This design was run with modified .lib files in place of the original ASAP7 PDK's. Gate delays, capacitances and power were changed (see the excerpt below), so these are not the results of the original ASAP7. The PDK's .lef, .gds and wire RC files are unchanged.

`src/rtl/seq_compar_pkg.sv`:
```
// Shared types and defaults for the seq_compar multi-cycle magnitude comparator.
package seq_compar_pkg;

    localparam int DEF_WIDTH = 32;
    localparam int DEF_CHUNK = 4;

    typedef enum logic [1:0] {
        IDLE = 2'd0,
        RUN  = 2'd1,
        DONE = 2'd2
    } state_t;

    typedef enum logic [1:0] {
        EQ = 2'd0,
        GT = 2'd1,
        LT = 2'd2
    } result_t;

    // Collapse the one-hot result flags into the consumer-facing encoding.
    function automatic result_t encode_result(input logic aeqb, input logic agtb);
        result_t res;
        if (aeqb) begin
            res = EQ;
        end else if (agtb) begin
            res = GT;
        end else begin
            res = LT;
        end
        return res;
    endfunction

endpackage

```
`src/rtl/seq_compar_if.sv`:
```
// start/busy/done compare handshake with operands and registered result flags.
interface seq_compar_if #(
    parameter int WIDTH = 32
) ();
    logic             start;
    logic [WIDTH-1:0] a;
    logic [WIDTH-1:0] b;
    logic             is_signed;
    logic             busy;
    logic             done;
    logic             aeqb;
    logic             agtb;
    logic             altb;

    modport master (
        output start, a, b, is_signed,
        input  busy, done, aeqb, agtb, altb
    );

    modport slave (
        input  start, a, b, is_signed,
        output busy, done, aeqb, agtb, altb
    );
endinterface

```
`src/rtl/seq_compar_slice.sv`:
```
// compar_slice: combinational CHUNK-bit cascade cell carrying equal/greater from the more significant slices.
module compar_slice #(
    parameter int CHUNK = 4
) (
    input  logic [CHUNK-1:0] sa,
    input  logic [CHUNK-1:0] sb,
    input  logic             eq_in,
    input  logic             gt_in,
    output logic             eq_out,
    output logic             gt_out
);

    // A more significant difference always dominates this slice's verdict.
    always_comb begin
        eq_out = eq_in & (sa == sb);
        gt_out = gt_in | (eq_in & (sa > sb));
    end

endmodule

```
`src/rtl/seq_compar.sv`:
```
// seq_compar: MSB-first multi-cycle magnitude comparator, one CHUNK slice per clock.
// Optional build macro SEQ_COMPAR_EARLY_EXIT_EN stops the walk at the first unequal slice.
module seq_compar
    import seq_compar_pkg::*;
#(
    parameter int WIDTH = DEF_WIDTH,
    parameter int CHUNK = DEF_CHUNK
) (
    input logic         clk,
    input logic         rst,
    seq_compar_if.slave bus
);

    localparam int N     = WIDTH / CHUNK;
    localparam int IDX_W = (N > 1) ? $clog2(N) : 1;

    state_t             state_r;
    state_t             state_next_s;
    logic [WIDTH-1:0]   a_r;
    logic [WIDTH-1:0]   b_r;
    logic [IDX_W-1:0]   idx_r;
    logic               eq_r;
    logic               gt_r;
    logic               eq_next_s;
    logic               gt_next_s;
    logic               last_s;
    logic               exit_s;
    logic               accept_s;
    logic               aeqb_r;
    logic               agtb_r;
    logic               altb_r;
    logic               busy_s;
    logic               done_s;

    assign accept_s = bus.start & (state_r != RUN);
    assign last_s   = (idx_r == IDX_W'(N - 1));

`ifdef SEQ_COMPAR_EARLY_EXIT_EN
    assign exit_s = last_s | ~eq_next_s;
`else
    assign exit_s = last_s;
`endif

    // The operands shift left each cycle, so the current slice is always the top CHUNK bits.
    compar_slice #(.CHUNK(CHUNK)) u_slice (
        .sa     (a_r[WIDTH-1 -: CHUNK]),
        .sb     (b_r[WIDTH-1 -: CHUNK]),
        .eq_in  (eq_r),
        .gt_in  (gt_r),
        .eq_out (eq_next_s),
        .gt_out (gt_next_s)
    );

    // State register.
    always_ff @(posedge clk) begin
        if (rst) begin
            state_r <= IDLE;
        end else begin
            state_r <= state_next_s;
        end
    end

    // Next-state logic.
    always_comb begin
        state_next_s = state_r;
        case (state_r)
            IDLE: begin
                if (bus.start) begin
                    state_next_s = RUN;
                end else begin
                    state_next_s = IDLE;
                end
            end
            RUN: begin
                if (exit_s) begin
                    state_next_s = DONE;
                end else begin
                    state_next_s = RUN;
                end
            end
            DONE: begin
                if (bus.start) begin
                    state_next_s = RUN;
                end else begin
                    state_next_s = IDLE;
                end
            end
            default: begin
                state_next_s = IDLE;
            end
        endcase
    end

    // Output decode from the state register.
    always_comb begin
        busy_s = 1'b0;
        done_s = 1'b0;
        case (state_r)
            RUN:     busy_s = 1'b1;
            DONE:    done_s = 1'b1;
            default: begin
                busy_s = 1'b0;
                done_s = 1'b0;
            end
        endcase
    end

    // Operand capture, slice walk and result registers.
    // Flipping both MSBs in signed mode maps two's-complement order onto unsigned order.
    always_ff @(posedge clk) begin
        if (rst) begin
            a_r    <= {WIDTH{1'b0}};
            b_r    <= {WIDTH{1'b0}};
            idx_r  <= {IDX_W{1'b0}};
            eq_r   <= 1'b1;
            gt_r   <= 1'b0;
            aeqb_r <= 1'b0;
            agtb_r <= 1'b0;
            altb_r <= 1'b0;
        end else if (accept_s) begin
            a_r    <= {bus.a[WIDTH-1] ^ bus.is_signed, bus.a[WIDTH-2:0]};
            b_r    <= {bus.b[WIDTH-1] ^ bus.is_signed, bus.b[WIDTH-2:0]};
            idx_r  <= {IDX_W{1'b0}};
            eq_r   <= 1'b1;
            gt_r   <= 1'b0;
        end else if (state_r == RUN) begin
            a_r   <= a_r << CHUNK;
            b_r   <= b_r << CHUNK;
            idx_r <= idx_r + IDX_W'(1);
            eq_r  <= eq_next_s;
            gt_r  <= gt_next_s;
            if (exit_s) begin
                aeqb_r <= eq_next_s;
                agtb_r <= gt_next_s;
                altb_r <= ~eq_next_s & ~gt_next_s;
            end
        end
    end

    assign bus.busy = busy_s;
    assign bus.done = done_s;
    assign bus.aeqb = aeqb_r;
    assign bus.agtb = agtb_r;
    assign bus.altb = altb_r;

endmodule

```
`src/flat_wrapper.sv`:
```
// flat-port wrapper written by rule: the top's interface ports become plain ports
module seq_compar_flat import seq_compar_pkg::*;
#(
    parameter int WIDTH = DEF_WIDTH,
    parameter int CHUNK = DEF_CHUNK
)
  (clk, rst, bus_start, bus_a, bus_b, bus_is_signed, bus_busy, bus_done, bus_aeqb, bus_agtb, bus_altb);
  seq_compar_if #(.WIDTH(WIDTH)) bus_i ();
  input logic clk;
  input logic rst;
  input wire logic [$bits(bus_i.start)-1:0] bus_start;
  input wire logic [$bits(bus_i.a)-1:0] bus_a;
  input wire logic [$bits(bus_i.b)-1:0] bus_b;
  input wire logic [$bits(bus_i.is_signed)-1:0] bus_is_signed;
  output wire logic [$bits(bus_i.busy)-1:0] bus_busy;
  output wire logic [$bits(bus_i.done)-1:0] bus_done;
  output wire logic [$bits(bus_i.aeqb)-1:0] bus_aeqb;
  output wire logic [$bits(bus_i.agtb)-1:0] bus_agtb;
  output wire logic [$bits(bus_i.altb)-1:0] bus_altb;
  assign bus_i.start = bus_start;
  assign bus_i.a = bus_a;
  assign bus_i.b = bus_b;
  assign bus_i.is_signed = bus_is_signed;
  assign bus_busy = bus_i.busy;
  assign bus_done = bus_i.done;
  assign bus_aeqb = bus_i.aeqb;
  assign bus_agtb = bus_i.agtb;
  assign bus_altb = bus_i.altb;
  seq_compar #(.WIDTH(WIDTH), .CHUNK(CHUNK)) u_core (.clk(clk), .rst(rst), .bus(bus_i));
endmodule
```
`config.mk`:
```
export PLATFORM = asap7
export DESIGN_NAME = seq_compar_flat
export DESIGN_NICKNAME = d
export VERILOG_FILES = /design/src/rtl/seq_compar_pkg.sv /design/src/rtl/seq_compar_if.sv /design/src/rtl/seq_compar_slice.sv /design/src/rtl/seq_compar.sv /design/src/flat_wrapper.sv
export SDC_FILE = /design/constraint.sdc
export NUM_CORES = 1
export LEC_CHECK = 0
export BUFFER_PORTS_ARGS = -buffer_cell BUFx4_ASAP7_75t_R
export CAP_MARGIN = 25
export CORE_MARGIN = 1
export CORE_UTILIZATION = 55
export CORNER = TC
export CTS_CLUSTER_DIAMETER = 25
export DETAILED_ROUTE_END_ITERATION = 8
export PLACE_DENSITY_LB_ADDON = 0.08
export SETUP_SLACK_MARGIN = 2.0
export SLEW_MARGIN = 10
export SYNTH_ARGS = -nofsm -noshare
export SYNTH_HDL_FRONTEND = slang
export SYNTH_SLANG_ARGS = --single-unit
export TC_NLDM_LIB_FILES = /design/modified/asap7sc7p5t_AO_RVT_TT_nldm_211120.lib /design/modified/asap7sc7p5t_INVBUF_RVT_TT_nldm_220122.lib /design/modified/asap7sc7p5t_OA_RVT_TT_nldm_211120.lib /design/modified/asap7sc7p5t_SIMPLE_RVT_TT_nldm_211120.lib /design/modified/asap7sc7p5t_SEQ_RVT_TT_nldm_220123.lib
```
`constraint.sdc`:
```
# times in ps, capacitances in fF
create_clock -name clk -period 373 [get_ports clk]
set_input_delay 18.65 -clock clk [delete_from_list [all_inputs] [get_ports clk]]
set_output_delay 18.65 -clock clk [all_outputs]
set_load 5 [all_outputs]
```
`asap7_excerpts/config.mk`:
```
# From asap7/config.mk (excerpt)
# The design's config.mk overrides what is set with ?=.
export DONT_USE_CELLS          = *x1p*_ASAP7* *xp*_ASAP7*
export DONT_USE_CELLS          += SDF* ICG*
export IO_PLACER_H             ?= M4
export IO_PLACER_V             ?= M5
export PLACE_DENSITY ?= 0.60
export MIN_ROUTING_LAYER       ?= M2
export MIN_CLK_ROUTING_LAYER   ?= M4
export MAX_ROUTING_LAYER       ?= M7
```
`asap7_excerpts/tech.lef`:
```
# From asap7/lef/asap7_tech_1x_201209.lef (excerpt)
LAYER M1
  TYPE ROUTING ;
  DIRECTION VERTICAL ;
  PITCH 0.036 ;
  WIDTH 0.018 ;
END M1
LAYER M2
  TYPE ROUTING ;
  DIRECTION HORIZONTAL ;
  WIDTH 0.018 ;
  PITCH 0.045 0.036 ;
END M2
LAYER M3
  TYPE ROUTING ;
  DIRECTION VERTICAL ;
  PITCH 0.036 ;
  WIDTH 0.018 ;
END M3
LAYER M4
  TYPE ROUTING ;
  DIRECTION HORIZONTAL ;
  PITCH 0.048 ;
  WIDTH 0.024 ;
END M4
LAYER M5
  TYPE ROUTING ;
  DIRECTION VERTICAL ;
  PITCH 0.048 ;
  WIDTH 0.024 ;
END M5
LAYER M6
  TYPE ROUTING ;
  DIRECTION HORIZONTAL ;
  PITCH 0.064 ;
  WIDTH 0.032 ;
END M6
LAYER M7
  TYPE ROUTING ;
  DIRECTION VERTICAL ;
  PITCH 0.064 ;
  WIDTH 0.032 ;
  TYPE ROUTING ;
  DIRECTION VERTICAL ;
END M7
# From asap7/lef/asap7sc7p5t_28_R_1x_220121a.lef (excerpt)
SITE asap7sc7p5t
  CLASS CORE ;
  SIZE 0.054 BY 0.270 ;
END asap7sc7p5t
```
`asap7_excerpts/setRC.tcl`:
```
# From asap7/setRC.tcl (excerpt)
# kohm/um and fF/um, for estimates until the routed wires are extracted.
set_layer_rc -layer M2 -resistance 4.62311E-02 -capacitance 1.84542E-01
set_layer_rc -layer M3 -resistance 3.63251E-02 -capacitance 1.53955E-01
set_layer_rc -layer M4 -resistance 2.03083E-02 -capacitance 1.89434E-01
set_layer_rc -layer M5 -resistance 1.93005E-02 -capacitance 1.71593E-01
set_layer_rc -layer M6 -resistance 1.18619E-02 -capacitance 1.76146E-01
set_layer_rc -layer M7 -resistance 1.25311E-02 -capacitance 1.47030E-01
set_wire_rc -signal -resistance 3.23151E-02 -capacitance 1.73323E-01
set_wire_rc -clock -resistance 5.13971E-02 -capacitance 1.44549E-01
```
`asap7_excerpts/modified/cells.lib`:
```
/* Modified .lib (not the original ASAP7 values) */
/* Excerpt of the modified library that the flow read. Cells: for some kinds of gate, the type with
   the most instances after synthesis of the first run. It also covers part of the worst setup path
   after synthesis of the first run. Delay tables are given for some arcs of that path, cut to the
   rows and columns near its slews and loads. Of an arc's conditions, only those that set its delay
   on the path are kept. The other tables are samples, cut to their first index points. All files
   have the units and conditions of the first. Other cells, attributes and tables are omitted. */
/* /design/modified/asap7sc7p5t_AO_RVT_TT_nldm_211120.lib (modified) */
library (asap7sc7p5t_AO_RVT_TT_nldm_211120) {
  delay_model : table_lookup;
  capacitive_load_unit (1,ff);
  leakage_power_unit : "1pW";
  time_unit : "1ps";
  voltage_unit : "1V";
  nom_voltage : 0.7;
  lu_table_template (delay_template_7x7_x1) {
    variable_1 : input_net_transition;
    variable_2 : total_output_net_capacitance;
  }
  power_lut_template (power_template_7x7_x1) {
    variable_1 : input_transition_time;
    variable_2 : total_output_net_capacitance;
  }
  cell (AOI211x1_ASAP7_75t_R) {
    area : 0.17496;
    leakage_power () {
      value : 78.1859;
    }
    pin (Y) {
      direction : output;
      function : "(!A1 * !B * !C) + (!A2 * !B * !C)";
      timing () {
        related_pin : "A1";
        timing_sense : negative_unate;
        timing_type : combinational;
        cell_rise (delay_template_7x7_x1) {
          index_1 ("5, 10, 20");
          index_2 ("0.72, 1.44, 2.88");
          values ( \
            "20.4591, 26.9214, 39.7742", \
            "22.4657, 28.9454, 41.8212", \
            "25.8033, 32.3616, 45.252" \
          );
        }
      }
      internal_power () {
        related_pin : "C";
        when : "(!A1 * !A2 * !B)";
        rise_power (power_template_7x7_x1) {
          index_1 ("5, 10, 20");
          index_2 ("0.72, 1.44");
          values ( \
            "0.264496, 0.267967", \
            "0.258027, 0.261377", \
            "0.252673, 0.256286" \
          );
        }
      }
    }
    pin (A1) {
      direction : input;
      capacitance : 1.12525;
    }
    pin (A2) {
      direction : input;
      capacitance : 1.23993;
    }
    pin (B) {
      direction : input;
      capacitance : 1.20652;
    }
    pin (C) {
      direction : input;
      capacitance : 1.32094;
    }
  }
}
/* /design/modified/asap7sc7p5t_INVBUF_RVT_TT_nldm_220122.lib (modified) */
library (asap7sc7p5t_INVBUF_RVT_TT_nldm_211120) {
  lu_table_template (delay_template_7x7_x1) {
    variable_1 : input_net_transition;
    variable_2 : total_output_net_capacitance;
  }
  cell (BUFx2_ASAP7_75t_R) {
    area : 0.0729;
    leakage_power () {
      value : 92.7697;
    }
    pin (Y) {
      direction : output;
      function : "A";
    }
    pin (A) {
      direction : input;
      capacitance : 0.550307;
    }
  }
  cell (BUFx6f_ASAP7_75t_R) {
    area : 0.1458;
    pin (Y) {
      direction : output;
      function : "A";
      timing () {
        related_pin : "A";
        timing_sense : positive_unate;
        timing_type : combinational;
        cell_fall (delay_template_7x7_x1) {
          index_1 ("10, 20, 40");
          index_2 ("2.88, 5.76, 11.52");
          values ( \
            "22.6378, 25.5183, 30.3406", \
            "27.2133, 30.053, 34.8758", \
            "34.9103, 37.8909, 42.8813" \
          );
        }
      }
    }
    pin (A) {
      direction : input;
      capacitance : 1.23896;
    }
  }
  cell (INVx1_ASAP7_75t_R) {
    area : 0.04374;
    leakage_power () {
      value : 48.0893;
    }
    pin (Y) {
      direction : output;
      function : "!A";
      timing () {
        related_pin : "A";
        timing_sense : negative_unate;
        timing_type : combinational;
        cell_rise (delay_template_7x7_x1) {
          index_1 ("5, 10, 20");
          index_2 ("0.72, 1.44, 2.88");
          values ( \
            "10.7752, 15.3524, 24.2978", \
            "13.571, 18.1208, 27.0081", \
            "18.0854, 23.819, 33.0168" \
          );
        }
      }
    }
    pin (A) {
      direction : input;
      capacitance : 0.60133;
    }
  }
}
/* /design/modified/asap7sc7p5t_OA_RVT_TT_nldm_211120.lib (modified) */
library (asap7sc7p5t_OA_RVT_TT_nldm_211120) {
  lu_table_template (delay_template_7x7_x1) {
    variable_1 : input_net_transition;
    variable_2 : total_output_net_capacitance;
  }
  power_lut_template (power_template_7x7_x1) {
    variable_1 : input_transition_time;
    variable_2 : total_output_net_capacitance;
  }
  cell (OA211x2_ASAP7_75t_R) {
    area : 0.11664;
    leakage_power () {
      value : 112.497;
    }
    pin (Y) {
      direction : output;
      function : "(A1 * B * C) + (A2 * B * C)";
      timing () {
        related_pin : "B";
        timing_sense : positive_unate;
        timing_type : combinational;
        when : "(A1 * !A2 * C)";
        cell_rise (delay_template_7x7_x1) {
          index_1 ("10, 20, 40, 80");
          index_2 ("1.44, 2.88, 5.76");
          values ( \
            "43.6474, 50.0675, 60.7972", \
            "47.3547, 53.7717, 64.4908", \
            "54.6766, 60.9753, 71.7555", \
            "64.9859, 71.604, 82.5387" \
          );
        }
      }
      internal_power () {
        related_pin : "C";
        when : "(!A1 * A2 * B)";
        rise_power (power_template_7x7_x1) {
          index_1 ("5, 10, 20");
          index_2 ("1.44, 2.88");
          values ( \
            "0.16603, 0.171484", \
            "0.164291, 0.169868", \
            "0.163053, 0.168202" \
          );
        }
      }
    }
    pin (A1) {
      direction : input;
      capacitance : 0.453926;
    }
    pin (A2) {
      direction : input;
      capacitance : 0.480724;
    }
    pin (B) {
      direction : input;
      capacitance : 0.366245;
    }
    pin (C) {
      direction : input;
      capacitance : 0.376142;
    }
  }
}
/* /design/modified/asap7sc7p5t_SIMPLE_RVT_TT_nldm_211120.lib (modified) */
library (asap7sc7p5t_SIMPLE_RVT_TT_nldm_211120) {
  lu_table_template (delay_template_7x7_x1) {
    variable_1 : input_net_transition;
    variable_2 : total_output_net_capacitance;
  }
  cell (AND2x2_ASAP7_75t_R) {
    area : 0.08748;
    leakage_power () {
      value : 83.8802;
    }
    pin (Y) {
      direction : output;
      function : "(A * B)";
      timing () {
        related_pin : "A";
        timing_sense : positive_unate;
        timing_type : combinational;
        cell_rise (delay_template_7x7_x1) {
          index_1 ("5, 10");
          index_2 ("1.44, 2.88");
          values ( \
            "20.4065, 24.1694", \
            "21.6785, 25.4301" \
          );
        }
      }
    }
    pin (A) {
      direction : input;
      capacitance : 0.541325;
    }
    pin (B) {
      direction : input;
      capacitance : 0.589481;
    }
  }
  cell (NAND2x1_ASAP7_75t_R) {
    area : 0.08748;
    leakage_power () {
      value : 94.8849;
    }
    pin (Y) {
      direction : output;
      function : "(!A) + (!B)";
      timing () {
        related_pin : "B";
        timing_sense : negative_unate;
        timing_type : combinational;
        cell_rise (delay_template_7x7_x1) {
          index_1 ("10, 20");
          index_2 ("0.72, 1.44, 2.88");
          values ( \
            "17.0722, 22.1232, 31.9911", \
            "22.3581, 28.1902, 38.0545" \
          );
        }
      }
    }
    pin (A) {
      direction : input;
      capacitance : 1.21793;
    }
    pin (B) {
      direction : input;
      capacitance : 1.21811;
    }
  }
  cell (NOR2x1_ASAP7_75t_R) {
    area : 0.08748;
    leakage_power () {
      value : 40.2108;
    }
    pin (Y) {
      direction : output;
      function : "(!A * !B)";
      timing () {
        related_pin : "A";
        timing_sense : negative_unate;
        timing_type : combinational;
        cell_rise (delay_template_7x7_x1) {
          index_1 ("5, 10");
          index_2 ("0.72, 1.44");
          values ( \
            "12.155, 15.8294", \
            "14.1242, 17.8276" \
          );
        }
      }
    }
    pin (A) {
      direction : input;
      capacitance : 1.14155;
    }
    pin (B) {
      direction : input;
      capacitance : 1.15959;
    }
  }
  cell (OR3x1_ASAP7_75t_R) {
    area : 0.08748;
    leakage_power () {
      value : 47.4175;
    }
    pin (Y) {
      direction : output;
      function : "(A) + (B) + (C)";
      timing () {
        related_pin : "B";
        timing_sense : positive_unate;
        timing_type : combinational;
        cell_fall (delay_template_7x7_x1) {
          index_1 ("20, 40");
          index_2 ("0.72, 1.44");
          values ( \
            "46.7588, 52.1753", \
            "53.5241, 59.0066" \
          );
        }
      }
      timing () {
        related_pin : "C";
        timing_sense : positive_unate;
        timing_type : combinational;
        cell_fall (delay_template_7x7_x1) {
          index_1 ("10, 20, 40");
          index_2 ("0.72, 1.44");
          values ( \
            "43.9017, 49.3329", \
            "47.0554, 52.479", \
            "52.6241, 58.1012" \
          );
        }
      }
    }
    pin (A) {
      direction : input;
      capacitance : 0.632915;
    }
    pin (B) {
      direction : input;
      capacitance : 0.591776;
    }
    pin (C) {
      direction : input;
      capacitance : 0.592082;
    }
  }
  cell (XNOR2x2_ASAP7_75t_R) {
    area : 0.16038;
    leakage_power () {
      value : 130.095;
    }
    pin (Y) {
      direction : output;
      function : "(A * B) + (!A * !B)";
      timing () {
        related_pin : "A";
        timing_sense : positive_unate;
        timing_type : combinational;
        when : "B";
        cell_rise (delay_template_7x7_x1) {
          index_1 ("5, 10, 20");
          index_2 ("1.44, 2.88");
          values ( \
            "26.5895, 31.0768", \
            "27.9914, 32.4782", \
            "30.7212, 35.1931" \
          );
        }
      }
    }
    pin (A) {
      direction : input;
      capacitance : 0.962928;
    }
    pin (B) {
      direction : input;
      capacitance : 0.930945;
    }
  }
}
/* /design/modified/asap7sc7p5t_SEQ_RVT_TT_nldm_220123.lib (modified) */
library (asap7sc7p5t_SEQ_RVT_TT_nldm_220123) {
  lu_table_template (delay_template_7x7) {
    variable_1 : input_net_transition;
    variable_2 : total_output_net_capacitance;
  }
  power_lut_template (passive_power_template_7x1) {
    variable_1 : input_transition_time;
  }
  cell (DFFHQNx1_ASAP7_75t_R) {
    area : 0.2916;
    leakage_power () {
      value : 192.979;
    }
    pin (QN) {
      direction : output;
      function : "IQN";
      timing () {
        related_pin : "CLK";
        timing_sense : non_unate;
        timing_type : rising_edge;
        cell_fall (delay_template_7x7) {
          index_1 ("5, 10");
          index_2 ("2.88, 5.76");
          values ( \
            "55.9977, 67.8026", \
            "57.6489, 69.4543" \
          );
        }
      }
    }
    pin (CLK) {
      direction : input;
      capacitance : 0.465241;
      internal_power () {
        when : "(!D * !QN)";
        fall_power (passive_power_template_7x1) {
          index_1 ("5, 10");
          values ( \
            "0.77468, 0.770047" \
          );
        }
      }
    }
    pin (D) {
      direction : input;
      capacitance : 0.547646;
    }
    ff (IQN,IQNN) {
      clocked_on : "CLK";
      next_state : "!D";
    }
  }
}
```
Results with the modified .lib:
* Yosys cells after proc, flatten, opt, wreduce, memory -nomap -nowiden
Cells that the tools add are included.
** Operators by class
- Reductions and logical operators :: 5
- $add $sub $neg :: 1
- Bitwise operators :: 10
- Magnitude comparators :: 1
- Equal/unequal tests :: 5
- Multiplexer cells :: 9
** Operator list (number)
- $mux W32 :: 4
- $and A1 B1 Y1 :: 4
- $eq A4 B4 Y1 :: 1
- $gt A4 B4 Y1 :: 1
- $pmux W2 S2 :: 1
- $reduce_or A2 Y1 :: 2
- $add A3 B1 Y3 const B :: 1
- $eq A3 B3 Y1 const B :: 1
- $mux W1 :: 3
- $not A1 Y1 :: 3
- $reduce_and A3 Y1 :: 1
- $eq A2 B1 Y1 const B :: 1
- $eq A2 B2 Y1 const B :: 1
- $logic_not A2 Y1 :: 1
- $mux W2 :: 1
- $ne A2 B1 Y1 const B :: 1
- $reduce_bool A2 Y1 :: 1
- $xor A1 B1 Y1 :: 2
- $or A1 B1 Y1 :: 1
** Word-level totals
- Logic and storage cells :: 40
- Register bits :: 74
- Output and inout port bits :: 5

* Depth between registers and ports, before layout
Gate-level depths: netlist of the first run.
- Depth in word-level cells :: 5
- Depth in mapped cells :: 7
- Depth with buffers taken out :: 5

* Cells and area by module
From an unflattened synthesis of the first run, not the netlist that was laid out.
** Second synthesis, totals
- Cell total of the unflattened synthesis :: 445
- Area, all modules :: 60.769 µm²
** By module, submodules not included
- seq_compar :: area each 58.612 µm², instances 1, seq. area each 21.578 µm², cells each 426
- compar_slice :: area each 2.158 µm², instances 1, seq. area each 0.000 µm², cells each 19

* Worst setup path after synthesis of the first run
Ideal clock, no wire load.
- Kind :: flip-flop to flip-flop
- Start point :: register u_core.idx_r[0]
- End point :: register u_core.aeqb_r (netlist: u_core.bus.aeqb)
- Required time :: 355.4 ps
- Arrival time :: 285.5 ps
- Cell stages (with the launch flop) :: 7
- Path slack :: 69.9 ps
- Buffers on the path :: 2
- Clock period less this slack :: 303.1 ps
- Library setup time :: 17.6 ps
- Path through :: DFFHQNx1 OR3x1 OR3x1 BUFx6f NAND2x1 OA211x2 BUFx2
** Between the ends
- Word-level cells in the longest chain between the ends :: 2
** Ends and longest elaborated chain
- start: declaration :: line seq_compar.sv:21 : logic [IDX_W-1:0] idx_r;
- start signal: assignment :: line seq_compar.sv:114 : idx_r <= {IDX_W{1'b0}};
- start signal: assignment :: line seq_compar.sv:123 : idx_r <= {IDX_W{1'b0}};
- start signal: assignment :: line seq_compar.sv:129 : idx_r <= idx_r + IDX_W'(1);
- $eq A3 B3 Y1 :: line seq_compar.sv:36 : assign last_s = (idx_r == IDX_W'(N - 1));
- $reduce_and A3 Y1 (no source line)
- end signal: assignment :: line seq_compar.sv:133 : aeqb_r <= eq_next_s;
- end: declaration :: line seq_compar.sv:29 : logic aeqb_r;
Every way passes these cells.
A chain may end at the register's enable or synchronous reset.

* Worst setup path after layout of the first run
- Start point :: register u_core.state_r[0]
- End point :: output bus_busy
** Between the ends
- Word-level cells in the longest chain between the ends :: 2
** Ends and longest elaborated chain
- start: declaration :: line seq_compar.sv:17 : state_t state_r;
- start signal: assignment :: line seq_compar.sv:59 : state_r <= state_next_s;
- $eq A2 B1 Y1 :: line seq_compar.sv:98 : case (state_r)
- $mux W1 :: line seq_compar.sv:98
- end: declaration :: line flat_wrapper.sv:15 : output wire logic [$bits(bus_i.busy)-1:0] bus_busy;
Every way passes these cells.

* Cells and area after synthesis of the first run, for the excerpt's cell types
** Instances and area
- DFFHQNx1 :: number 74, area 21.578 µm²
- NAND2x1 :: number 70, area 6.124 µm²
- OA211x2 :: number 66, area 7.698 µm²
- AOI211x1 :: number 53, area 9.273 µm²
- BUFx2 :: number 32, area 2.333 µm²
- INVx1 :: number 12, area 0.525 µm²
- AND2x2 :: number 7, area 0.612 µm²
- XNOR2x2 :: number 5, area 0.802 µm²
- BUFx6f :: number 5, area 0.729 µm²
- OR3x1 :: number 5, area 0.437 µm²
- NOR2x1 :: number 4, area 0.350 µm²
- types not in the excerpt (15) :: number 34, area 3.412 µm²
- all cells :: number 367, area 53.873 µm²

* Cell delays on the worst setup path before layout of the first run
Ideal clock, no wire load.
** Start of the path
- Kind :: flip-flop to flip-flop
- Clock arrival at the launching flip-flop :: 0.0 ps
** Arcs
- DFFHQNx1 :: pins CLK to QN, transitions rise to fall, input slew 0.0 ps, load 3.21 fF, cell delay 55.7 ps
- OR3x1 :: pins B to Y, transitions fall to fall, input slew 35.2 ps, load 1.17 fF, cell delay 55.3 ps
- OR3x1 :: pins C to Y, transitions fall to fall, input slew 23.3 ps, load 1.24 fF, cell delay 51.9 ps
- BUFx6f :: pins A to Y, transitions fall to fall, input slew 24.1 ps, load 8.66 fF, cell delay 34.1 ps
- NAND2x1 :: pins B to Y, transitions fall to rise, input slew 18.9 ps, load 0.37 fF, cell delay 19.0 ps
- OA211x2 :: pins B to Y, transitions rise to rise, input slew 24.5 ps, load 0.55 fF, cell delay 45.0 ps
- BUFx2 :: pins A to Y, transitions rise to rise, input slew 16.9 ps, load 0.55 fF, cell delay 24.5 ps
** At the end point
- Arrival time :: 285.5 ps
- Required time :: 355.4 ps
- Path slack :: 69.9 ps

Results with the modified .lib:
==> results of run 1 <==
[metrics by stage]
step                      std cells  area, µm²  worst slack, ps  utilization
after floorplan                 367       53.9             69.9            -
after global placement          479       61.5             58.8        0.644
after detailed placement        479       61.5             51.2        0.644
after CTS                       503       63.7             15.3        0.667
after global routing            504       63.8             6.40        0.668
final                           504       63.8             17.9        0.668
[synthesized netlist by cell type, types with 4 or more instances]
| cell type | instances |
|---|---|
| BUFx2 | 32 |
| OA211x2 | 66 |
| DFFHQNx1 | 74 |
| OA21x2 | 5 |
| NOR2x1 | 4 |
| AOI211x1 | 53 |
| NAND2x1 | 70 |
| INVx1 | 12 |
| AND2x2 | 7 |
| XNOR2x2 | 5 |
| OR3x1 | 5 |
| BUFx6f | 5 |
| AO21x1 | 5 |
| BUFx3 | 8 |
[layer usage]
layer  wire length [µm]  track usage  vias up
M1                    -            -     1436
M2                  350        0.180     1866
M3                  446        0.169      153
M4                   66       0.0257       47
M5                   41       0.0299        0
M6                    0            0        0
M7                    0            0        -
[critical path, cell delays in order (launching register included)]
cell      delay [ps]
DFFHQNx1          69
INVx2             25
NAND2x2           38
INVx5             22
BUFx12f           39
BUFx4             53
[how the worst max path moves through the flow]
stage	from	slack [ps]	cells past startpoint	end
global placement	u_core.state_r[0]	59	6	u_core.idx_r[2]
floorplan	u_core.idx_r[0]	70	6	u_core.bus.aeqb
global route	u_core.state_r[0]	6	5	bus_busy
finish	u_core.state_r[0]	18	5	bus_busy
CTS	u_core.state_r[0]	15	5	bus_busy
detailed placement	u_core.state_r[0]	51	6	u_core.idx_r[2]
[cells by family after synthesis]
group | count (synthesis) | synth area share
and+or+nand+nor | 92 | 0.151
xor gates and xnor gates | 5 | 0.0149
AOI/OAI and AO/OA | 136 | 0.350
DFF | 74 | 0.401
buffers and inverters | 60 | 0.0831
[placed cells by master, fill, tap and decap left out, types with 2 or more instances in the layout]
cell,n
INVx1,12
OA211x2,66
AND2x2,7
NAND2x1,70
INVx2,2
OA21x2,5
BUFx10,2
BUFx6f,6
AOI211x1,53
DFFHQNx1,74
AO21x1,5
OR3x1,5
BUFx2,19
BUFx3,7
OAI21x1,2
BUFx4,72
AOI21x1,2
NOR2x1,4
AND3x1,2
XNOR2x2,5
[registers in the layout, summed over array words and instances, names as in the netlist]
| signal | cells |
|---|---|
| u_core.a_r | 32 |
| u_core.bus.agtb | 1 |
| u_core.bus.aeqb | 1 |
| u_core.b_r | 32 |
| u_core.eq_r | 1 |
| u_core.bus.altb | 1 |
| u_core.idx_r | 3 |
| u_core.state_r | 2 |
| u_core.gt_r | 1 |
[power groups by stage]
stage / combinational (mW) / sequential (mW) / clock (mW)
floorplan: 0.0995 / 0.375 / 0
global placement: 0.125 / 0.377 / 0
detailed placement: 0.126 / 0.378 / 0
CTS: 0.129 / 0.363 / 0.147
global route: 0.135 / 0.365 / 0.155
finish: 0.129 / 0.363 / 0.146
[timing repair]
item                                    CTS  global route
hold buffers                              8             0
endpoints found under the setup margin    1             1
hold endpoints to repair                  8             0
setup buffers                             1             1
gates resized for setup                   2             0
[cell type report]
class / instances / area [µm²] / share of cell area
Clock buffer: 14 / 1.39 / 0.0217
Inverter: 15 / 0.744 / 0.0117
Timing Repair Buffer: 95 / 10.1 / 0.159
Clock inverter: 1 / 0.0729 / 0.00114
Multi-Input combinational cell: 233 / 27.8 / 0.436
Tap cell: 72 / 2.10 / 0.0329
Sequential cell: 74 / 21.6 / 0.338
==> impl_metrics.env, run 1 <==
export IMPL_num_nets_final=496
export IMPL_netlist_cell_type_count=26
export IMPL_arrival_ps=336
export IMPL_grt_first_pass_wirelength_mm=1.53
export IMPL_fp_dieH_um=11.9
export IMPL_initial_utilization=0.564
export IMPL_cts_tree="done"
export IMPL_drc=0
export IMPL_pwr_share_comb=0.202
export IMPL_crit_path_max_fanout=23
export IMPL_whs_ps=8.97
export IMPL_hold_path_class="primary input to flop"
export IMPL_critPathKind="flop to output port"
export IMPL_pwr_share_seq=0.569
export IMPL_cts_sinks=74
export IMPL_dieArea_um2=142
export IMPL_fmax_mhz=2820
export IMPL_setup_violations=0
export IMPL_firstDrtPassIters=3
export IMPL_p_int_mw=0.487
export IMPL_core_um2=95.5
export IMPL_grt_pass1_vias=3540
export IMPL_ff2ff_path_depth=5
export IMPL_grtUsageTotal=0.0829
export IMPL_synth_top_cells_by_area="DFFHQNx1 (40%), AOI211x1 (17%), OA211x2 (14%)"
export IMPL_yosys_area_top_type="DFFHQNx1"
export IMPL_drive_above_1_share=0.458
export IMPL_diodes=0
export IMPL_routed_via_density=6.95
export IMPL_p_sw_frac=0.237
export IMPL_r2r_setup_slack_ps=39
export IMPL_clkLatencyLatePin_ps=85
export IMPL_powerDensity_nw_per_um2=10000
export IMPL_portBuffers=72
export IMPL_synth_fp_nets=435
export IMPL_rows=36
export IMPL_drtAntennaViolNets=0
export IMPL_synth_warnings=1
export IMPL_area_growth_pct=18.5
export IMPL_netlist_instances=367
export IMPL_grt_max_degree=62
export IMPL_hold_start="rst"
export IMPL_min_to="u_core.a_r[25]"
export IMPL_pwr_share_clk=0.229
export IMPL_clk_pin_slew_worst_paths_ps=46
export IMPL_ios=73
export IMPL_ys_seq_area_frac=0.401
export IMPL_ys_async_sr_fraction=0
export IMPL_routed_via_count=3502
export IMPL_dp_hpwl_um=631
export IMPL_rsz0062_at_grt="no"
export IMPL_cts_buffer_depth=2
export IMPL_p_leak_nw=38.4
export IMPL_cp_start_kind="flop"
export IMPL_overflow=0
export IMPL_maxSlewViolCount=0
export IMPL_cap_violations=0
export IMPL_ir_drop_mv=3.46
export IMPL_hold_viol=0
export IMPL_period_minus_slack_ps=355
export IMPL_r2r_end="u_core.b_r[25]"
export IMPL_power_total_mw=0.638
export IMPL_critPathCaptureType="output port"
export IMPL_wire_per_inst_um=1.79
export IMPL_fin_tns_setup_ps=0
export IMPL_period_share=0.952
export IMPL_synthFlopType="DFFHQNx1"
export IMPL_cts_buffers_inserted=9
export IMPL_syn_cell_area_um2=53.9
export IMPL_tightest_slew_ps=141
export IMPL_syn_avg_cell_area_um2=0.147
export IMPL_required_ps=354
export IMPL_ys_ff_latch=74
export IMPL_fill_cells=524
export IMPL_netSwitchingPower_mw=0.152
export IMPL_die_w_um=11.9
export IMPL_status="complete, no violations"
export IMPL_synth_top_area_frac=0.401
export IMPL_gp_congestion=0.523
export IMPL_relSlewSlack=0.560
export IMPL_wl_um=904
export IMPL_hold_depth=2
export IMPL_skew_ps=8.92
export IMPL_r2r_start="u_core.state_r[0]"
export IMPL_cts_root_buffer="BUFx2"
export IMPL_drt_iter0_drc=136
export IMPL_cts_max_level=3
Note: power is estimated with default switching activity, not from simulation.
==> run 2: changes to the inputs <==
Settings changed: CORE_UTILIZATION 55 to 57.
Results with the modified .lib:
==> run 2 against run 1 <==
  * Via count rose by 0.74%
  * Worst setup slack got worse by 7.4 ps
  * Worst hold slack improved by 3.4 ps
  * Sequential cell count did not move
  * Critical path type is now flop to flop
  * Combinational power barely moved
  * Largest cell class unchanged
  * Utilization rose by 3.1 points
  * Clock skew fell by 0.61 ps
  * Final cell count fell by 0.20%
  * Maximum frequency fell by 2.0%
  * Global-route usage rose by 0.13 points
  * Critical path depth rose by 2
  * Critical endpoint is now u_core.idx_r[2]
==> impl_metrics.env, run 2 (synthesized netlist as in run 1, its figures left out) <==
export IMPL_status="complete, no violations"
export IMPL_drtAntennaViolNets=0
export IMPL_cts_sinks=74
export IMPL_rsz0062_at_grt="no"
export IMPL_hold_viol=0
export IMPL_placedCellCount=476
export IMPL_dp_hpwl_um=645
export IMPL_area_growth_pct=18.5
export IMPL_hold_path_class="primary input to flop"
export IMPL_setup_violations=0
export IMPL_wl_um=913
export IMPL_cp_start_kind="flop"
export IMPL_required_ps=450
export IMPL_maxSlewViolCount=0
export IMPL_tightest_slew_ps=118
export IMPL_drt_iter0_drc=126
export IMPL_cts_buffer_depth=2
export IMPL_p_leak_nw=38.4
export IMPL_fin_tns_setup_ps=0
export IMPL_firstDrtPassIters=4
export IMPL_cts_tree="done"
export IMPL_clkLatencyLatePin_ps=84
export IMPL_clk_pin_slew_worst_paths_ps=48
export IMPL_cap_violations=0
export IMPL_num_nets_final=496
export IMPL_powerDensity_nw_per_um2=10300
export IMPL_drc=0
export IMPL_fp_dieH_um=11.7
export IMPL_ir_drop_mv=3.67
export IMPL_die_w_um=11.7
export IMPL_rows=35
export IMPL_period_minus_slack_ps=363
export IMPL_fmax_mhz=2760
export IMPL_initial_utilization=0.590
export IMPL_overflow=0
export IMPL_diodes=0
export IMPL_mostFrequentLayoutCells="DFFHQNx1 (74), BUFx4 (72), NAND2x1 (70), OA211x2 (66), AOI211x1 (53)"
export IMPL_routed_via_density=7.01
export IMPL_cts_root_buffer="BUFx2"
export IMPL_arrival_ps=439
export IMPL_relSlewSlack=0.632
export IMPL_cpMaxStageDelayCell="DFFHQNx1"
export IMPL_grtUsageTotal=0.0842
export IMPL_stdcell_count=503
export IMPL_ios=73
export IMPL_finalWorstSetupSlack_ps=10.5
export IMPL_grt_max_degree=40
export IMPL_final_common_cell="DFFHQNx1"
export IMPL_crit_path_max_fanout=33
export IMPL_fin_util=0.699
export IMPL_gp_congestion=0.512
export IMPL_core_um2=91.3
export IMPL_period_share=0.972
export IMPL_reg_largest_list="u_core.a_r (32), u_core.b_r (32), u_core.idx_r (3)"
export IMPL_skew_ps=8.31
export IMPL_dpl_worst_slack_ps=10.9
export IMPL_portBuffers=72
export IMPL_cts_buffers_inserted=9
export IMPL_routed_via_count=3528
export IMPL_critPathKind="flop to flop"
export IMPL_grt_first_pass_wirelength_mm=1.53
export IMPL_drive_above_1_share=0.460
export IMPL_critPathCaptureType="flop"
export IMPL_wire_per_inst_um=1.82
export IMPL_path_cells="INVx2, NAND2x2, BUFx3, BUFx6f, OR3x1, NAND2x1, AND3x1"
export IMPL_grt_pass1_vias=3565
export IMPL_dieArea_um2=137
export IMPL_fill_cells=483
export IMPL_cts_max_level=3
export IMPL_cpPeakStageDelay_ps=71
## run 2: cell types whose count changed in the layout (fill, tap and decap cells not counted), sizes merged
cell  before  now
BUF      109  108
INV       16   18
## run 2: routing by layer
metal  up-vias  global-route usage  routed length [µm]
M7           -                   0                   0
M6           0                   0                   0
M5           0              0.0320                  42
M4          47              0.0267                  66
M3         161               0.165                 439
M2        1883               0.188                 365
M1        1437                   -                   -
## run 2: report_power, final
part           switching [mW]  leakage [nW]  internal, mW  total, mW
combinational          0.0601          22.9        0.0685      0.129
sequential             0.0153          14.0         0.348      0.363
clock                  0.0812          1.47        0.0831      0.164
## run 2: final timing paths
kind,startpoint,end,slack [ps],cells past startpoint
worst max-delay path,u_core.state_r[0],u_core.idx_r[2],10,7
worst min-delay path,bus_a[0],u_core.a_r[0],12,3
worst min register to register,u_core.a_r[24],u_core.a_r[28],58,1
worst max register to register,u_core.state_r[0],u_core.idx_r[2],10,7
## run 2: critical path, delay by kind of cell (launching register included)
family,cells,cell delay (ps)
buf+inv,3,130
flops,1,71
simple gates,4,149
## run 2: layout make-up
| cell class | count | area, µm² | share of cell area |
|---|---|---|---|
| Multi-Input combinational cell | 233 | 27.8 | 0.436 |
| Clock inverter | 2 | 0.160 | 0.00251 |
| Timing Repair inverter | 1 | 0.0875 | 0.00137 |
| Inverter | 15 | 0.758 | 0.0119 |
| Tap cell | 70 | 2.04 | 0.0320 |
| Timing Repair Buffer | 94 | 9.84 | 0.154 |
| Sequential cell | 74 | 21.6 | 0.338 |
| Clock buffer | 14 | 1.55 | 0.0242 |
## run 2: what timing repair did
item	in CTS	in global routing
hold buffers	9	0
endpoints found under the setup margin	30	0
setup buffers	1	0
endpoints found under the hold margin	10	0
gates resized for setup	1	0
## run 2: per-stage QoR
step	hold WS [ps]	area [µm²]	total power, mW
finish	12.4	63.8	0.656
global route	6.70	63.8	0.671
CTS	10.8	63.8	0.657
detailed placement	66.6	61.3	0.503
global placement	65.9	61.3	0.503
floorplan	63.6	53.9	0.475
==> run 3: changes to the inputs <==
Settings changed: GPL_ROUTABILITY_DRIVEN from default to 0, PLACE_DENSITY from default to 0.91, PLACE_DENSITY_LB_ADDON 0.08 to default.
Results with the modified .lib:
==> run 3 against run 2 <==
  * Global-route usage rose by 0.23 points
  * Largest power group unchanged
  * Combinational power about the same
  * Non-clock buffer count shrank 1
  * Die area did not move
  * Highest routed layer unchanged
  * Clock skew shrank 1.5 ps
  * Clock power barely moved
  * Sequential cell count did not move
==> impl_metrics.env, run 3 (synthesized netlist as in run 1, its figures left out) <==
export IMPL_hold_path_class="primary input to flop"
export IMPL_p_leak_nw=37.8
export IMPL_routed_via_count=3539
export IMPL_pwr_share_seq=0.554
export IMPL_grt_pass1_vias=3648
export IMPL_path_buf_inv=2
export IMPL_ir_drop_mv=3.80
export IMPL_cap_violations=0
export IMPL_final_common_cell="DFFHQNx1"
export IMPL_drtAntennaViolNets=0
export IMPL_fin_tns_setup_ps=0
export IMPL_drt_iter0_drc=126
export IMPL_drc=0
export IMPL_grt_max_degree=62
export IMPL_powerDensity_nw_per_um2=10300
export IMPL_finalWorstSetupSlack_ps=12.3
export IMPL_crit_path_max_fanout=61
export IMPL_area_growth_pct=17.7
export IMPL_fp_dieH_um=11.7
export IMPL_netSwitchingPower_mw=0.152
export IMPL_overflow=0
export IMPL_pwr_share_clk=0.252
export IMPL_r2r_end="u_core.b_r[29]"
export IMPL_reg_largest_list="u_core.a_r (32), u_core.b_r (32), u_core.idx_r (3)"
export IMPL_cts_buffers_inserted=9
export IMPL_r2r_setup_slack_ps=12
export IMPL_cts_buffer_depth=2
export IMPL_p_sw_frac=0.232
export IMPL_cts_sinks=74
export IMPL_fmax_mhz=2770
export IMPL_cp_top_family="compound AO/OA/AOI/OAI gates"
export IMPL_rows=35
export IMPL_dp_hpwl_um=673
export IMPL_cpPeakStageDelay_ps=104
export IMPL_num_nets_final=494
export IMPL_stdcell_count=501
export IMPL_routed_via_density=7.06
export IMPL_dieArea_um2=137
export IMPL_mostFrequentLayoutCells="DFFHQNx1 (74), BUFx4 (71), NAND2x1 (70), OA211x2 (66), AOI211x1 (53)"
export IMPL_drive_above_1_share=0.457
export IMPL_core_um2=91.3
export IMPL_skew_ps=6.81
export IMPL_period_share=0.967
export IMPL_diodes=0
export IMPL_maxSlewViolCount=0
export IMPL_hold_start="rst"
export IMPL_wire_per_inst_um=1.85
export IMPL_firstDrtPassIters=4
export IMPL_cts_tree="done"
export IMPL_portBuffers=72
export IMPL_tightest_slew_ps=122
export IMPL_setup_violations=0
export IMPL_min_to="u_core.bus.altb"
export IMPL_rsz0062_at_grt="no"
export IMPL_clkLatencyLatePin_ps=85
export IMPL_pwr_share_comb=0.194
export IMPL_dpl_worst_slack_ps=19.3
export IMPL_final_cell_area_um2=63.4
export IMPL_ff2ff_path_depth=5
export IMPL_placed_area_um2=60.9
export IMPL_whs_ps=9.93
export IMPL_initial_utilization=0.590
export IMPL_cts_root_buffer="BUFx2"
export IMPL_critPathKind="flop to flop"
export IMPL_arrival_ps=427
export IMPL_p_int_mw=0.504
export IMPL_hold_viol=0
export IMPL_relSlewSlack=0.619
export IMPL_grt_first_pass_wirelength_mm=1.57
export IMPL_clk_pin_slew_worst_paths_ps=43
export IMPL_status="complete, no violations"
export IMPL_fill_cells=425
export IMPL_hold_depth=3
export IMPL_placedCellCount=476
export IMPL_ios=73
export IMPL_cts_setup_buffers=0
export IMPL_period_minus_slack_ps=361
export IMPL_cp_start_kind="flop"
export IMPL_r2r_start="u_core.state_r[0]"
export IMPL_die_w_um=11.7
export IMPL_cpMaxStageDelayCell="OA211x2"
export IMPL_required_ps=439
export IMPL_wl_um=925
export IMPL_cts_max_level=3
export IMPL_path_cells="INVx2, NAND2x2, BUFx6f, OA211x2, AOI211x1"
export IMPL_critPathCaptureType="flop"
export IMPL_grtUsageTotal=0.0866
run 3: cell count changes in the layout (fill, tap and decap cells not counted):
| cell | delta |
|---|---|
| BUFx2 | +1 |
| BUFx4f | +1 |
| BUFx4 | -1 |
| INVx4 | -2 |
| INVx3 | -1 |
| BUFx8 | +3 |
| BUFx6f | +1 |
| BUFx10 | -2 |
| BUFx24 | -1 |
| BUFx3 | -1 |
run 3: stage by stage:
step | power [mW] | utilization
4_1_cts | 0.656 | 0.693
5_1_grt | 0.670 | 0.694
3_3_place_gp | 0.500 | 0.667
3_5_place_dp | 0.502 | 0.667
6_report | 0.656 | 0.694
2_1_floorplan | 0.475 | -
run 3: layout make-up:
class	instances	area, µm²	share of cell area
Clock buffer	16	1.74	0.0274
Sequential cell	74	21.6	0.340
Tap cell	70	2.04	0.0322
Timing Repair Buffer	93	9.48	0.149
Inverter	15	0.758	0.0120
Multi-Input combinational cell	233	27.8	0.439
run 3: worst max path at each step:
stage                      startpoint              end  slack (ps)  cells after the start
global route        u_core.state_r[0]         bus_busy           4                      4
finish              u_core.state_r[0]   u_core.b_r[29]          12                      5
floorplan             u_core.idx_r[0]  u_core.bus.aeqb          70                      6
CTS                 u_core.state_r[0]         bus_busy           4                      4
global placement    u_core.state_r[0]   u_core.b_r[14]          26                      5
detailed placement  u_core.state_r[0]   u_core.b_r[11]          19                      5
run 3: power groups by stage:
stage / clock [mW] / combinational, mW / sequential (mW)
global route: 0.173 / 0.133 / 0.365
detailed placement: 0 / 0.125 / 0.378
CTS: 0.166 / 0.127 / 0.363
global placement: 0 / 0.123 / 0.377
finish: 0.165 / 0.127 / 0.363
floorplan: 0 / 0.0995 / 0.375
run 3: per-layer routing:
layer  up-vias  GRT usage  routed length (µm)
M2        1869      0.185                 337
M4          46     0.0353                  84
M1        1433          -                   -
M3         191      0.176                 465
M6           0          0                   0
M5           0     0.0259                  38
M7           -          0                   0
run 3: repair_timing:
item	4_1_cts	5_1_grt
resized for setup	0	6
endpoints found under the setup margin	0	54
hold buffers	9	0
hold endpoints to repair	22	0
run 3: worst register-to-register path: cells and delay by family, from the launching register on:
kind	cells	stage delay, ps
AO/OA/AOI/OAI	2	160
flip-flops	1	71
buffers and inverters	2	78
AND/OR/NAND/NOR	1	34
